$ cat src/rtl/mul_share_pkg.sv
// rtl/mul_share_pkg.sv - shared types and helpers for the shared-multiplier arbiter
package mul_share_pkg;

    typedef enum logic [1:0] {
        IDLE = 2'd0,
        MUL  = 2'd1,
        RESP = 2'd2
    } state_t;

    // A single requester still needs a one-bit ID field.
    function automatic int id_width(input int n);
        return (n > 1) ? $clog2(n) : 1;
    endfunction

endpackage

$ cat src/rtl/mul_share_arb_if.sv
// rtl/mul_share_arb_if.sv - request/response bus between clients and the shared multiplier
interface mul_share_arb_if #(
    parameter int N    = 8,
    parameter int NREQ = 4
);
    import mul_share_pkg::*;

    localparam int IW = id_width(NREQ);

    logic [NREQ-1:0]   req_valid;
    logic [NREQ-1:0]   req_ready;
    logic [NREQ*N-1:0] req_a;
    logic [NREQ*N-1:0] req_b;
    logic              rsp_valid;
    logic              rsp_ready;
    logic [2*N-1:0]    rsp_y;
    logic [IW-1:0]     rsp_id;

    modport master (
        output req_valid, req_a, req_b, rsp_ready,
        input  req_ready, rsp_valid, rsp_y, rsp_id
    );

    modport slave (
        input  req_valid, req_a, req_b, rsp_ready,
        output req_ready, rsp_valid, rsp_y, rsp_id
    );

endinterface

$ cat src/rtl/mulN.sv
// rtl/mulN.sv - N x N unsigned combinational array multiplier
module mulN #(
    parameter int N = 8
) (
    input  logic [N-1:0]   i_a,
    input  logic [N-1:0]   i_b,
    output logic [2*N-1:0] o_y
);

    logic [2*N-1:0] w_acc;

    always_comb begin
        w_acc = '0;
        for (int i = 0; i < N; i++) begin
            if (i_b[i]) begin
                w_acc = w_acc + ({{N{1'b0}}, i_a} << i);
            end
        end
        o_y = w_acc;
    end

endmodule

$ cat src/rtl/rr_pick.sv
// rtl/rr_pick.sv - combinational round-robin picker (rotate, priority-encode, rotate back)
module rr_pick #(
    parameter int NREQ = 4,
    parameter int IW   = 2
) (
    input  logic [NREQ-1:0] i_req,
    input  logic [IW-1:0]   i_ptr,
    output logic [NREQ-1:0] o_gnt_onehot,
    output logic [IW-1:0]   o_gnt_idx,
    output logic            o_any
);

    logic [NREQ-1:0] w_rot;
    logic            w_found;
    int              w_sel;

    always_comb begin
        w_rot        = '0;
        w_found      = 1'b0;
        w_sel        = 0;
        o_gnt_onehot = '0;
        // Position 0 of the rotated vector is the requester at i_ptr.
        for (int j = 0; j < NREQ; j++) begin
            w_rot[j] = i_req[IW'((j + int'(i_ptr)) % NREQ)];
        end
        for (int j = 0; j < NREQ; j++) begin
            if (!w_found && w_rot[j]) begin
                w_found = 1'b1;
                w_sel   = j;
            end
        end
        o_gnt_idx = IW'((w_sel + int'(i_ptr)) % NREQ);
        if (w_found) begin
            o_gnt_onehot[o_gnt_idx] = 1'b1;
        end
        o_any = w_found;
    end

endmodule

$ cat src/rtl/mul_share_arb.sv
// rtl/mul_share_arb.sv - round-robin sharing of one registered-operand multiplier among NREQ clients
module mul_share_arb
    import mul_share_pkg::*;
#(
    parameter int N    = 8,
    parameter int NREQ = 4
) (
    input  logic                clk,
    input  logic                rst_n,
    mul_share_arb_if.slave      bus,
    output logic                busy
);

    localparam int IW = id_width(NREQ);

    state_t          r_state, w_state_nxt;
    logic [IW-1:0]   r_rr_ptr, r_id, r_rsp_id, w_gnt_idx, w_ptr_nxt;
    logic [N-1:0]    r_op_a, r_op_b, w_sel_a, w_sel_b;
    logic [2*N-1:0]  w_prod, r_rsp_y;
    logic            r_rsp_valid, w_any, w_accept;
    logic [NREQ-1:0] w_gnt_onehot;

    rr_pick #(.NREQ(NREQ), .IW(IW)) u_pick (
        .i_req        (bus.req_valid),
        .i_ptr        (r_rr_ptr),
        .o_gnt_onehot (w_gnt_onehot),
        .o_gnt_idx    (w_gnt_idx),
        .o_any        (w_any)
    );

    mulN #(.N(N)) u_mul (
        .i_a (r_op_a),
        .i_b (r_op_b),
        .o_y (w_prod)
    );

    always_comb begin
        w_sel_a = '0;
        w_sel_b = '0;
        for (int i = 0; i < NREQ; i++) begin
            if (w_gnt_onehot[i]) begin
                w_sel_a = bus.req_a[i*N +: N];
                w_sel_b = bus.req_b[i*N +: N];
            end
        end
    end

    assign w_ptr_nxt = (w_gnt_idx == IW'(NREQ - 1)) ? '0 : w_gnt_idx + IW'(1);

    always_comb begin
        w_state_nxt = r_state;
        w_accept    = 1'b0;
        case (r_state)
            IDLE: begin
                if (w_any) begin
                    w_accept    = 1'b1;
                    w_state_nxt = MUL;
                end
            end
            MUL:  w_state_nxt = RESP;
            RESP: begin
                if (bus.rsp_ready) begin
                    w_state_nxt = IDLE;
                end
            end
            default: w_state_nxt = IDLE;
        endcase
    end

    always_ff @(posedge clk or negedge rst_n) begin
        if (!rst_n) begin
            r_state <= IDLE;
        end else begin
            r_state <= w_state_nxt;
        end
    end

    always_ff @(posedge clk or negedge rst_n) begin
        if (!rst_n) begin
            r_rr_ptr    <= '0;
            r_id        <= '0;
            r_op_a      <= '0;
            r_op_b      <= '0;
            r_rsp_valid <= 1'b0;
            r_rsp_y     <= '0;
            r_rsp_id    <= '0;
        end else begin
            if (w_accept) begin
                r_op_a   <= w_sel_a;
                r_op_b   <= w_sel_b;
                r_id     <= w_gnt_idx;
                r_rr_ptr <= w_ptr_nxt;
            end
            if (r_state == MUL) begin
                r_rsp_y     <= w_prod;
                r_rsp_id    <= r_id;
                r_rsp_valid <= 1'b1;
            end
            if (r_state == RESP && bus.rsp_ready) begin
                r_rsp_valid <= 1'b0;
            end
        end
    end

    // Grants are suppressed during reset even though req_valid may already be up.
    assign bus.req_ready = (r_state == IDLE && rst_n) ? w_gnt_onehot : '0;
    assign bus.rsp_valid = r_rsp_valid;
    assign bus.rsp_y     = r_rsp_y;
    assign bus.rsp_id    = r_rsp_id;
    assign busy          = (r_state != IDLE);

endmodule

$ cat src/flat_wrapper.sv
// flat-port wrapper written by rule: the top's interface ports become plain ports
module mul_share_arb_flat import mul_share_pkg::*;
#(
    parameter int N    = 8,
    parameter int NREQ = 4
)
  (clk, rst_n, busy, bus_req_valid, bus_req_a, bus_req_b, bus_rsp_ready, bus_req_ready, bus_rsp_valid, bus_rsp_y, bus_rsp_id);
  mul_share_arb_if #(.N(N), .NREQ(NREQ)) bus_i ();
  input  logic clk;
  input  logic rst_n;
  output logic busy;
  input wire logic [$bits(bus_i.req_valid)-1:0] bus_req_valid;
  input wire logic [$bits(bus_i.req_a)-1:0] bus_req_a;
  input wire logic [$bits(bus_i.req_b)-1:0] bus_req_b;
  input wire logic [$bits(bus_i.rsp_ready)-1:0] bus_rsp_ready;
  output wire logic [$bits(bus_i.req_ready)-1:0] bus_req_ready;
  output wire logic [$bits(bus_i.rsp_valid)-1:0] bus_rsp_valid;
  output wire logic [$bits(bus_i.rsp_y)-1:0] bus_rsp_y;
  output wire logic [$bits(bus_i.rsp_id)-1:0] bus_rsp_id;
  assign bus_i.req_valid = bus_req_valid;
  assign bus_i.req_a = bus_req_a;
  assign bus_i.req_b = bus_req_b;
  assign bus_i.rsp_ready = bus_rsp_ready;
  assign bus_req_ready = bus_i.req_ready;
  assign bus_rsp_valid = bus_i.rsp_valid;
  assign bus_rsp_y = bus_i.rsp_y;
  assign bus_rsp_id = bus_i.rsp_id;
  mul_share_arb #(.N(N), .NREQ(NREQ)) u_core (.clk(clk), .rst_n(rst_n), .bus(bus_i), .busy(busy));
endmodule
$ cat config.mk
export PLATFORM = ihp-sg13g2
export DESIGN_NAME = mul_share_arb_flat
export DESIGN_NICKNAME = d
export VERILOG_FILES = /design/src/rtl/mul_share_pkg.sv /design/src/rtl/mul_share_arb_if.sv /design/src/rtl/mulN.sv /design/src/rtl/rr_pick.sv /design/src/rtl/mul_share_arb.sv /design/src/flat_wrapper.sv
export SDC_FILE = /design/constraint.sdc
export NUM_CORES = 1
export LEC_CHECK = 0
export ABC_AREA = 1
export BUFFER_PORTS_ARGS = -buffer_cell sg13g2_buf_2
export CORE_MARGIN = 20
export CORE_UTILIZATION = 35
export DETAILED_ROUTE_END_ITERATION = 8
export GPL_TIMING_DRIVEN = 0
export SLEW_MARGIN = 5
export SYNTH_ARGS = -nofsm -noshare
export SYNTH_HDL_FRONTEND = slang
export SYNTH_SLANG_ARGS = --single-unit
$ cat constraint.sdc
create_clock -name clk -period 5 [get_ports clk]
set_input_delay 0 -clock clk [delete_from_list [all_inputs] [get_ports clk]]
set_output_delay 0 -clock clk [all_outputs]
set_load 0.02 [all_outputs]
# ---- Yosys cells after proc, flatten, opt, wreduce, memory -nomap -nowiden
# Cells that the tools add are included.
dict set report op_classes {
  eq_ne 5
  n_div 0
  n_reduce_logical 13
  multipliers 0
  shifts 0
  bitwise 0
  mux 47
  n_addsub 12
  magnitude_cmp 6
}
# operator n
set op_table {}
lappend op_table {{$mux W16} 7}
lappend op_table {{$mux W8} 9}
lappend op_table {{$mux W1} 18}
lappend op_table {{$add A16 B10 Y16} 1}
lappend op_table {{$add A16 B11 Y16} 1}
lappend op_table {{$add A16 B12 Y16} 1}
lappend op_table {{$add A16 B13 Y16} 1}
lappend op_table {{$add A16 B14 Y16} 1}
lappend op_table {{$add A16 B15 Y16} 1}
lappend op_table {{$add A16 B9 Y16} 1}
lappend op_table {{$lt A2 B4 Y1 const B} 4}
lappend op_table {{$mux W2} 5}
lappend op_table {{$bmux W1 S2} 4}
lappend op_table {{$mux W4} 2}
lappend op_table {{$logic_and A1 B1 Y1} 6}
lappend op_table {{$pmux W2 S3} 1}
lappend op_table {{$add A2 B2 Y2 const A} 2}
lappend op_table {{$eq A2 B2 Y1 const B} 2}
lappend op_table {{$ne A2 B2 Y1 const B} 2}
lappend op_table {{$reduce_bool A2 Y1} 2}
lappend op_table {{$logic_not A1 Y1} 3}
lappend op_table {{$lt A2 B3 Y1 const B} 1}
lappend op_table {{$add A1 B2 Y2 const A} 1}
lappend op_table {{$add A2 B1 Y2 const B} 1}
lappend op_table {{other kinds (6)} 6}
dict set report totals {
  mem_bits_rw 0
  input_bits 71
  ff_bits 41
  wordCells 91
  latchBits 0
  rom_bits 0
  memories 0
  out_inout_bits 24
}

# ---- Depth between registers and ports, before layout
# Gate-level depths: netlist of the first run.
dict set report logic_depth {
  depth_word 23
  ltp_mapped 58
  mapped_depth_nobuf 57
}

# ---- Cells and area by module
# A second synthesis of the first run with hierarchy kept.
dict set report unflattened {
  hier_cells 1000
  hier_area_um2 10538.0
}
# module n_inst seq_area_each_um2 cells_per_inst area_each_um2
set by_module_without_submodules {}
lappend by_module_without_submodules {mulN 1 0.0 642 5613.7}
lappend by_module_without_submodules {mul_share_arb 1 2008.5 284 4280.1}
lappend by_module_without_submodules {rr_pick 1 0.0 74 644.1}

# ---- Least setup slack after synthesis of the first run
# Ideal clock, no wire load.
dict set report synth_timing {
  path_kind {register to register}
  from {reg u_core.r_op_b[0]}
  to {reg u_core.r_rsp_y[14], in the netlist u_core.bus.rsp_y[14]}
  setup_slack_ns 1.287
  path_buffers 1
  setup_ns 0.119
  period_less_slack_ns 3.713
  required_time_ns 4.881
  stages_incl_launch_ff 45
  t_arrival_ns 3.594
  path_cell_list {dfrbpq_1 buf_16 nand2_2 nor2_2 nand2_1 nand3_1 nand3_1 nand2_2 nand2_1 nand2_1 nand2_1 nand3_1 nand3_1 a21oi_2 inv_1 nand3_1 nand3_1 nand3_1 [... 9 more ...] nand2_1 nor2_2 nor2_2 nor2_2 o21ai_1 nand2_1 nor2_2 nor2b_2 nor2_1 a21oi_2 o21ai_1 nand2_1 nand2_2 nand2_2 nand3_1 nand3_1 nand2_1 nand2_1}
}
dict set report synth_via {
  elab_chain_cells 15
}
# element line
set synth_lines {}
lappend synth_lines {{start, declared} mul_share_arb.sv:18} ;# logic [N-1:0] r_op_a, r_op_b, w_sel_a, w_sel_b;
lappend synth_lines {{start signal, assigned} mul_share_arb.sv:90} ;# r_op_b <= w_sel_b;
lappend synth_lines {{$mux W8 (*)} mulN.sv:15} ;# if (i_b[i]) begin
lappend synth_lines {{$add A16 B9 Y16} mulN.sv:16} ;# w_acc = w_acc + ({{N{1'b0}}, i_a} << i);
lappend synth_lines {{$mux W16 (*)} mulN.sv:15}
lappend synth_lines {{$add A16 B10 Y16} mulN.sv:16}
lappend synth_lines {{$mux W16 (*)} mulN.sv:15}
lappend synth_lines {{$add A16 B11 Y16} mulN.sv:16}
lappend synth_lines {{$mux W16 (*)} mulN.sv:15}
lappend synth_lines {{$add A16 B12 Y16} mulN.sv:16}
lappend synth_lines {{$mux W16 (*)} mulN.sv:15}
lappend synth_lines {{$add A16 B13 Y16} mulN.sv:16}
lappend synth_lines {{$mux W16 (*)} mulN.sv:15}
lappend synth_lines {{$add A16 B14 Y16} mulN.sv:16}
lappend synth_lines {{$mux W16 (*)} mulN.sv:15}
lappend synth_lines {{$add A16 B15 Y16} mulN.sv:16}
lappend synth_lines {{$mux W16 (*)} mulN.sv:15}
lappend synth_lines {{end signal, assigned} mul_share_arb.sv:95} ;# r_rsp_y <= w_prod;
lappend synth_lines {{end, declared} mul_share_arb.sv:19} ;# logic [2*N-1:0] w_prod, r_rsp_y;
# Every way passes the cells marked *; elsewhere a longest branch is shown, timed or not.
# A chain may end at the register's enable or synchronous reset.

# ---- Final worst setup path of the first run
# Ends and elaborated chain as after synthesis.

==> results of run 1 <==
==> routing by layer <==
metal	up-vias	wire (µm)	track usage, %
Metal2	2727	12700	17.6
Metal5	-	0	0
Metal3	78	10300	12.0
Metal4	0	351	0
Metal1	3242	-	-
==> logic make-up (layout without fill, tap and decap cells) <==
kind of cell,count (synthesis),after routing,share of synthesized area [%]
flops,41,41,20.6
xor+xnor,30,30,4.47
simple gates,521,521,45.3
buf+inv,126,292,13.0
compound gates,154,154,16.3
mux,2,2,0.372
==> layout by cell type (no fill, tap or decap), drive strengths merged <==
master	n
nor2	59
xor2	10
inv	90
nor2b	23
dfrbpq	41
o21ai	37
a21oi	67
a221oi	10
and2	2
a21o	16
nand2	274
nand3	148
buf	202
nor3	6
mux2	2
a22oi	24
nand2b	9
xnor2	20
==> stage by stage <==
| stage | setup WS (ns) | hold WS [ns] | util [%] | area (µm²) |
|---|---|---|---|---|
| floorplan | 1.29 | 0.0970 | - | 9750 |
| global placement | 0.801 | 0.216 | 39.2 | 10600 |
| detailed placement | 0.417 | 0.216 | 40.4 | 10900 |
| CTS | 0.397 | 0.0290 | 41.3 | 11200 |
| global route | -0.00759 | 0.0412 | 41.6 | 11300 |
| finish | 0.489 | 0.0450 | 41.6 | 11300 |
==> how the worst max path moves through the flow <==
stage / end / slack [ns] / from / depth (start not counted)
global placement: u_core.bus.rsp_y[14]$_DFFE_PN0P_ / 0.80 / u_core.r_op_b[0]$_DFFE_PN0P_ / 48
detailed placement: u_core.bus.rsp_y[14]$_DFFE_PN0P_ / 0.42 / u_core.r_op_b[0]$_DFFE_PN0P_ / 48
CTS: u_core.bus.rsp_y[15]$_DFFE_PN0P_ / 0.40 / u_core.r_op_b[0]$_DFFE_PN0P_ / 45
floorplan: u_core.bus.rsp_y[14]$_DFFE_PN0P_ / 1.29 / u_core.r_op_b[0]$_DFFE_PN0P_ / 44
global route: u_core.bus.rsp_y[15]$_DFFE_PN0P_ / -0.008 / u_core.r_op_b[0]$_DFFE_PN0P_ / 48
finish: u_core.bus.rsp_y[14]$_DFFE_PN0P_ / 0.49 / u_core.r_op_b[0]$_DFFE_PN0P_ / 50
==> registers in the layout, summed over array words and instances, names as in the netlist <==
signal                cells
u_core.r_op_b             8
u_core.r_rr_ptr           2
u_core.bus.rsp_id         2
u_core.bus.rsp_y         16
u_core.r_state            2
u_core.r_op_a             8
u_core.r_id               2
u_core.bus.rsp_valid      1
==> worst register-to-register path: cells and delay by family (launching register included) <==
family | cells | stage delay, ns
buffers and inverters | 6 | 0.63
AO/OA/AOI/OAI | 6 | 0.79
AND/OR/NAND/NOR | 38 | 2.75
flip-flops | 1 | 0.23
==> what timing repair did <==
| action | in CTS | in global routing |
|---|---|---|
| setup buffers | 0 | 10 |
| setup endpoints to repair | 0 | 4 |
| gates resized for setup | 0 | 4 |
==> cell type report <==
type,instances,area share (%)
Timing Repair Buffer,150,11.2
Multi-Input combinational cell,707,57.5
Clock buffer,9,1.88
Inverter,83,4.14
Buffer,43,7.07
Sequential cell,41,17.8
Clock inverter,7,0.338
==> out/results.txt, run 1 <==
CP arrival -> 4.57 ns
Die width -> 207 µm
DP HPWL -> 20.2 mm
Initial antenna violation count -> 0
Hold Path End -> u_core.r_state[1]$_DFFE_PN0P_
GRT Util Overall -> 7.24%
Tightest Hold Check Type -> in -> reg
Clk_skew -> 0.00618 ns
GPL Wtd Cong -> 0.556
CTS buffer count -> 9
Largest net degree at the start of global routing -> 9
Hold Crit Depth -> 4
Clock root cell -> buf_8
Synthesized area per cell -> 11.2 µm²
Crit share post-route -> 90.2%
I/O pin count -> 95
CP Launch Type -> flip-flop
H-tree depth -> 3
Std-Cell Rows -> 43
Worst Hold Launch -> bus_rsp_ready
Area of the core -> 27100 µm²
DR vias -> 6047
Antenna cells -> 0
Synth top area cells -> dfrbpq_1 (21%), nand2_1 (15%), nand3_1 (14%), nand2_2 (7.6%), buf_8 (6.5%)
Buf+Inv Stages, Crit Path -> 6
Iter 0 DRT Violations -> 238
Setup TNS -> 0 ns
Final ANT Viol Nets -> 0
Most numerous cell in the Yosys netlist -> nand2_1
First-pass GRT wire length -> 36.7 mm
Drt first pass iters -> 4
# hold bufs at CTS -> 0
Crit-path most repeated cell -> nand2_1
CP peak stage delay -> 0.23 ns
Mapped cell area -> 9750 µm²
Achievable Freq -> 222 MHz
Number of synthesized register bits -> 41
Crit path kind -> reg -> reg
Critical path's top delay family -> simple AND/OR/NAND/NOR gates
Pins Over Slew Limit -> 0
Layout Nets -> 1106
Worst reg2reg path endpoint -> u_core.bus.rsp_y[14]$_DFFE_PN0P_
Area grow syn2layout -> 15.6%
Vert. Die Dim -> 207 µm
Worst rel slew slack -> 78.9%
Buffers on Ports -> 94
Distinct cells, synth -> 29
Max Root-Sink Buffers -> 2
CTS Sinks -> 41
DR vias/cell -> 5.81
Final setup vio count -> 0
Minimum clock period after layout -> 4.51 ns
Clock Latency Late Sink -> 0.17 ns
GRT overflow -> 0
Final Hold Viols -> 0
Most frequent cells after synthesis -> nand2_1 (206), nand3_1 (148), inv_1 (77)
Reg2Reg Depth -> 50
Yosys warning count -> 1
Share of cells above drive strength 1 -> 22.1%
Actual slew at the worst max-slew pin -> 0.529 ns
Post-Syn Instances -> 874
CP required -> 5.05 ns
Initial core utilization -> 36.0%
Final WL -> 23.4 mm
Die area -> 42800 µm²
Routed wire per std cell -> 22.5 µm
Drc violations -> 0
Final Non-Filler Cells -> 1040
Max-fanout violation count -> 0
Post-synth top flop -> dfrbpq_1
Status -> complete, no violations
Syn Nets -> 945
Flop2flop setup slack -> 0.49 ns
Clock slew seen by the registers of the worst setup and hold paths -> 0.03 ns
Crit end category -> flip-flop
Peak fanout along the critical path -> 8
Sequential cell area -> 2010 µm²
Footprint of the multi-input gates -> 6480 µm²
Cell taking the most area after synthesis -> dfrbpq_1
Number of tap instances -> 0
CTS tree -> done
Slowest stage cell, crit path -> dfrbpq_1
Max-cap violation count -> 0
Yosys top cell area share -> 20.6%
Vias in the first global route -> 6034
Placed cells -> 1014
Seq/Total Area, Yosys -> 20.6%
Worst R2R Start -> u_core.r_op_b[0]$_DFFE_PN0P_
Fillers -> 1775
Power of run 1 is not shown: default switching activity piles up to over one toggle a cycle in this logic, so the estimate is an artifact.
==> run 2: changes to the inputs <==
Settings changed: ABC_AREA 1 to not set.
==> run 2 against run 1 <==
  * The run now ends with setup timing unresolved
  * Count of clock-buffer cells in the layout unchanged
  * Global-route usage up 1.9 points
  * Highest routed layer is now Metal5
  * Core utilization up 3.4 points
  * Final cell count up 34%
==> out/results.txt, run 2 <==
Status -> complete, but fails checks
Failing checks -> setup timing
Tightest Hold Check Type -> in -> async
Clk_skew -> 0.00998 ns
Layout Nets -> 1457
CP required -> 5.06 ns
Clock Latency Late Sink -> 0.19 ns
Crit share post-route -> 101%
Drt first pass iters -> 4
Crit end category -> flip-flop
I/O pin count -> 95
Vert. Die Dim -> 230 µm
Die width -> 230 µm
CTS tree -> done
Final worst slack -> -0.0546 ns
Max-cap violation count -> 0
Iter 0 DRT Violations -> 611
Commonest non-fill, non-tap cell in the layout -> buf_1
Area grow syn2layout -> 25.3%
Crit path kind -> reg -> reg
Synth top area cells -> dfrbpq_1 (16%), nand2_1 (6.9%), o21ai_1 (6.7%), nor2_1 (6.5%), a221oi_1 (5.8%)
Minimum clock period after layout -> 5.05 ns
Most numerous cell in the Yosys netlist -> nand2_1
Mapped cell area -> 12600 µm²
GPL Wtd Cong -> 0.626
Die area -> 52800 µm²
DR vias -> 9156
Distinct cells, synth -> 39
Number of synthesized register bits -> 41
Final Non-Filler Cells -> 1391
Vias in the first global route -> 8553
Most frequent cells in the layout -> buf_1 (247), buf_2 (120), nand2_1 (113)
Final WL -> 37.3 mm
Share of cells above drive strength 1 -> 17.0%
Initial core utilization -> 36.0%
Final Hold Viols -> 0
DR vias/cell -> 6.58
Initial antenna violation count -> 0
Seq/Total Area, Yosys -> 15.9%
Antenna cells -> 0
Clock slew seen by the registers of the worst setup and hold paths -> 0.03 ns
Syn Nets -> 1156
Worst rel slew slack -> 86.8%
CTS buffer count -> 9
Cell taking the most area after synthesis -> dfrbpq_1
Slowest stage cell, crit path -> a221oi_1
GRT Util Overall -> 9.10%
CP peak stage delay -> 0.22 ns
Yosys top cell area share -> 15.9%
Achievable Freq -> 198 MHz
GRT overflow -> 0
Clock root cell -> buf_8
Area of the core -> 35000 µm²
Drc violations -> 0
Actual slew at the worst max-slew pin -> 0.330 ns
CP arrival -> 5.11 ns
DP HPWL -> 28.9 mm
First-pass GRT wire length -> 56.0 mm
H-tree depth -> 3
Synthesized area per cell -> 11.6 µm²
CP Launch Type -> flip-flop
Std-Cell Rows -> 49
RSZ-0062 raised after global routing -> true
Max Root-Sink Buffers -> 2
Largest net degree at the start of global routing -> 9
Max FFs per register -> 16
Pins Over Slew Limit -> 0
Buffers on Ports -> 90
Final setup vio count -> 3
Peak fanout along the critical path -> 8
Post-synth top flop -> dfrbpq_1
Number of tap instances -> 0
Placed cells -> 1258
Yosys warning count -> 1
Max-fanout violation count -> 0
Most frequent cells after synthesis -> nand2_1 (120), nor2_1 (112), o21ai_1 (93)
Routed wire per std cell -> 26.8 µm
Post-Syn Instances -> 1085
Final ANT Viol Nets -> 0
CTS Sinks -> 41
-- run 2: final cells by class --
type / instances / area [µm²]
Fill cell: 2274 / 19200
Buffer: 114 / 1230
Clock buffer: 9 / 212
Sequential cell: 41 / 2020
Multi-Input combinational cell: 883 / 9320
Timing Repair Buffer: 297 / 2730
Inverter: 40 / 230
Clock inverter: 7 / 38.1
-- run 2: path summary, 6_finish.rpt --
check,start,to,slack (ns),depth (start not counted)
worst max-delay path,u_core.r_op_a[2]$_DFFE_PN0P_,u_core.bus.rsp_y[15]$_DFFE_PN0P_,-0.05,41
worst min-delay path,rst_n,u_core.bus.rsp_y[9]$_DFFE_PN0P_,0.05,1
worst max register to register,u_core.r_op_a[2]$_DFFE_PN0P_,u_core.bus.rsp_y[15]$_DFFE_PN0P_,-0.05,41
worst min register to register,u_core.bus.rsp_y[8]$_DFFE_PN0P_,u_core.bus.rsp_y[8]$_DFFE_PN0P_,0.28,2
max in group asynchronous,rst_n,u_core.r_op_a[0]$_DFFE_PN0P_,4.22,4
min in group clk,bus_req_b[1],u_core.r_op_b[1]$_DFFE_PN0P_,0.06,3
-- run 2: repair_timing --
| action | 4_1_cts | 5_1_grt |
|---|---|---|
| hold buffers | 1 | 0 |
| gates cloned | 0 | 0 |
| gates resized for setup | 59 | 55 |
| pin swaps | 51 | 68 |
| setup endpoints to repair | 6 | 5 |
| setup buffers | 85 | 47 |
| endpoints found under the hold margin | 1 | 0 |
-- run 2: metal layers --
| layer | wire, µm | vias to the layer above | global-route usage [%] |
|---|---|---|---|
| Metal5 | 72 | - | 0 |
| Metal3 | 17600 | 414 | 15.8 |
| Metal2 | 17200 | 4228 | 20.8 |
| Metal4 | 2480 | 11 | 0.268 |
| Metal1 | - | 4503 | - |
-- run 2: stage by stage --
step | setup TNS, ns | cell area (µm²) | setup slack [ns] | hold WS [ns] | utilization, %
4_1_cts | 0 | 15200 | 0.000386 | 0.0427 | 43.3
6_report | -0.0990 | 15800 | -0.0546 | 0.0520 | 45.1
2_1_floorplan | 0 | 12600 | 0.395 | 0.0810 | -
5_1_grt | -1.59 | 15800 | -0.408 | 0.0398 | 45.1
3_5_place_dp | -3.61 | 14000 | -0.828 | 0.160 | 40.0
3_3_place_gp | -0.438 | 13400 | -0.188 | 0.164 | 38.3
-- run 2: logic make-up (layout without fill, tap and decap cells) --
kind of cell | count (synthesis) | after routing | synth area share [%]
xor gates and xnor gates | 47 | 47 | 5.41
muxes | 42 | 42 | 6.38
DFF | 41 | 41 | 15.9
and+or+nand+nor | 513 | 513 | 36.7
buffers and inverters | 161 | 467 | 11.8
AOI/OAI and AO/OA | 281 | 281 | 23.8
-- run 2: critical path, delay by kind of cell (launching register included) --
family / cells / cell delay, ns
buffers and inverters: 15 / 1.39
and+or+nand+nor: 11 / 1.34
xor gates and xnor gates: 2 / 0.34
muxes: 1 / 0.20
DFF: 1 / 0.20
AOI/OAI and AO/OA: 12 / 1.45
Power of run 2 is left out for the same reason.
==> run 3: changes to the inputs <==
Settings changed: RECOVER_POWER set to 25.
==> run 3 against run 2 <==
  * The flow still finishes with violations (setup timing)
  * Worst setup slack improved by 0.0051 ns
  * Highest routed layer unchanged
  * Final area fell by 0.14%
  * First-iteration DRC count decreased by 0.49%
  * Core utilization is 0.062 points lower
  * Sequential share of layout area hardly changed
  * Die area did not move
  * Non-clock buffer count stayed put
  * Critical path type unchanged
  * Fmax increased by 0.10%
  * Critical endpoint unchanged
  * Count of clock-buffer cells in the layout did not move
  * Register-to-register slack about the same
==> out/results.txt, run 3 (synthesis gave the netlist of run 2 again) <==
Max FFs per register -> 16
Pins Over Slew Limit -> 0
Initial core utilization -> 36.0%
Slowest stage cell, crit path -> a221oi_1
Largest net degree at the start of global routing -> 9
CP peak stage delay -> 0.21 ns
CP Launch Type -> flip-flop
Area of the core -> 35000 µm²
CP required -> 5.06 ns
GRT Util Overall -> 9.10%
Minimum clock period after layout -> 5.05 ns
DP HPWL -> 28.9 mm
Most frequent cells in the layout -> buf_1 (259), nand2_1 (113), nor2_1 (109)
Worst R2R Start -> u_core.r_op_a[2]$_DFFE_PN0P_
CTS tree -> done
CP arrival -> 5.11 ns
CTS Sinks -> 41
Buf+Inv Stages, Crit Path -> 15
Final core occ -> 45.0%
RSZ-0062 raised after global routing -> true
Final worst slack -> -0.0494 ns
H-tree depth -> 3
Vert. Die Dim -> 230 µm
Worst setup path startpoint -> u_core.r_op_a[2]$_DFFE_PN0P_
Max-cap violation count -> 0
Peak fanout along the critical path -> 8
Crit end category -> flip-flop
Actual slew at the worst max-slew pin -> 0.330 ns
Area grow syn2layout -> 25.1%
Crit path kind -> reg -> reg
Clock root cell -> buf_8
Vias in the first global route -> 8553
Iter 0 DRT Violations -> 608
Status -> complete, but fails checks
Worst Hold Launch -> bus_req_b[1]
Tightest Hold Check Type -> in -> reg
Initial antenna violation count -> 0
Buffers on Ports -> 90
Die width -> 230 µm
Final ANT Viol Nets -> 0
Number of tap instances -> 0
Clock Latency Late Sink -> 0.19 ns
Clock slew seen by the registers of the worst setup and hold paths -> 0.04 ns
Share of cells above drive strength 1 -> 16.1%
CTS buffer count -> 9
Layout Nets -> 1457
DR vias -> 9161
Final WL -> 37.2 mm
Critical path's top delay family -> compound AO/OA/AOI/OAI gates
Max Root-Sink Buffers -> 2
Drc violations -> 0
Final Hold Viols -> 0
Clk_skew -> 0.0101 ns
Max-fanout violation count -> 0
Worst rel slew slack -> 86.8%
DR vias/cell -> 6.59
Final setup vio count -> 3
Antenna cells -> 0
Drt first pass iters -> 5
Std-Cell Rows -> 49
First-pass GRT wire length -> 56.0 mm
Crit share post-route -> 101%
Commonest non-fill, non-tap cell in the layout -> buf_1
Achievable Freq -> 198 MHz
I/O pin count -> 95
GRT overflow -> 0
Failing checks -> setup timing
Routed wire per std cell -> 26.7 µm
Die area -> 52800 µm²
GPL Wtd Cong -> 0.626
==> run 3: cell count changes in the layout (fill, tap and decap cells not counted) <==
cell	previous run	this run
buf_1	247	259
buf_2	120	108
==> run 3: repair_timing <==
item,CTS,global route
hold buffers,1,0
gates resized for setup,59,55
pin swaps,51,68
hold endpoints to repair,1,0
setup endpoints to repair,6,5
setup buffers,85,47
==> run 3: path summary, 6_finish.rpt <==
check,to,cells past startpoint,slack [ns]
max,u_core.bus.rsp_y[15]$_DFFE_PN0P_,41,-0.05
min,u_core.r_op_b[1]$_DFFE_PN0P_,3,0.06
max reg2reg,u_core.bus.rsp_y[15]$_DFFE_PN0P_,41,-0.05
min reg2reg,u_core.bus.rsp_y[8]$_DFFE_PN0P_,2,0.28
max in group asynchronous,u_core.r_op_b[0]$_DFFE_PN0P_,4,4.16
min in group asynchronous,u_core.bus.rsp_y[9]$_DFFE_PN0P_,1,0.12
==> run 3: through the flow <==
stage                     hold slack [ns]  setup TNS, ns  std cells  worst slack, ns  area (µm²)
after floorplan                    0.0810              0       1085            0.395       12600
final                              0.0601        -0.0850       1391          -0.0494       15800
after global placement              0.164         -0.438       1175           -0.188       13400
after CTS                          0.0427              0       1357         0.000386       15200
after detailed placement            0.160          -3.61       1258           -0.828       14000
after global routing               0.0490          -1.59       1391           -0.408       15800
==> run 3: area by class of cell <==
| class | count | area (µm²) |
|---|---|---|
| multi-input combinational | 883 | 9320 |
| clock inverter | 7 | 38.1 |
| sequential | 41 | 2020 |
| fill | 2275 | 19300 |
| timing repair buffer | 297 | 2710 |
| buffer | 114 | 1230 |
| inverter | 40 | 230 |
| clock buffer | 9 | 212 |
==> run 3: worst min-delay path, stage by stage <==
cell	delay [ns]
buf_2	0.05
a221oi_1	0.07
a21oi_1	0.07
==> run 3: layer usage <==
layer / vias to the layer above / wire length [µm] / GRT usage, %
Metal1: 4504 / - / -
Metal2: 4208 / 17200 / 20.8
Metal3: 443 / 17500 / 15.8
Metal4: 6 / 2470 / 0.268
Metal5: - / 37 / 0
Power of run 3 is left out for the same reason.
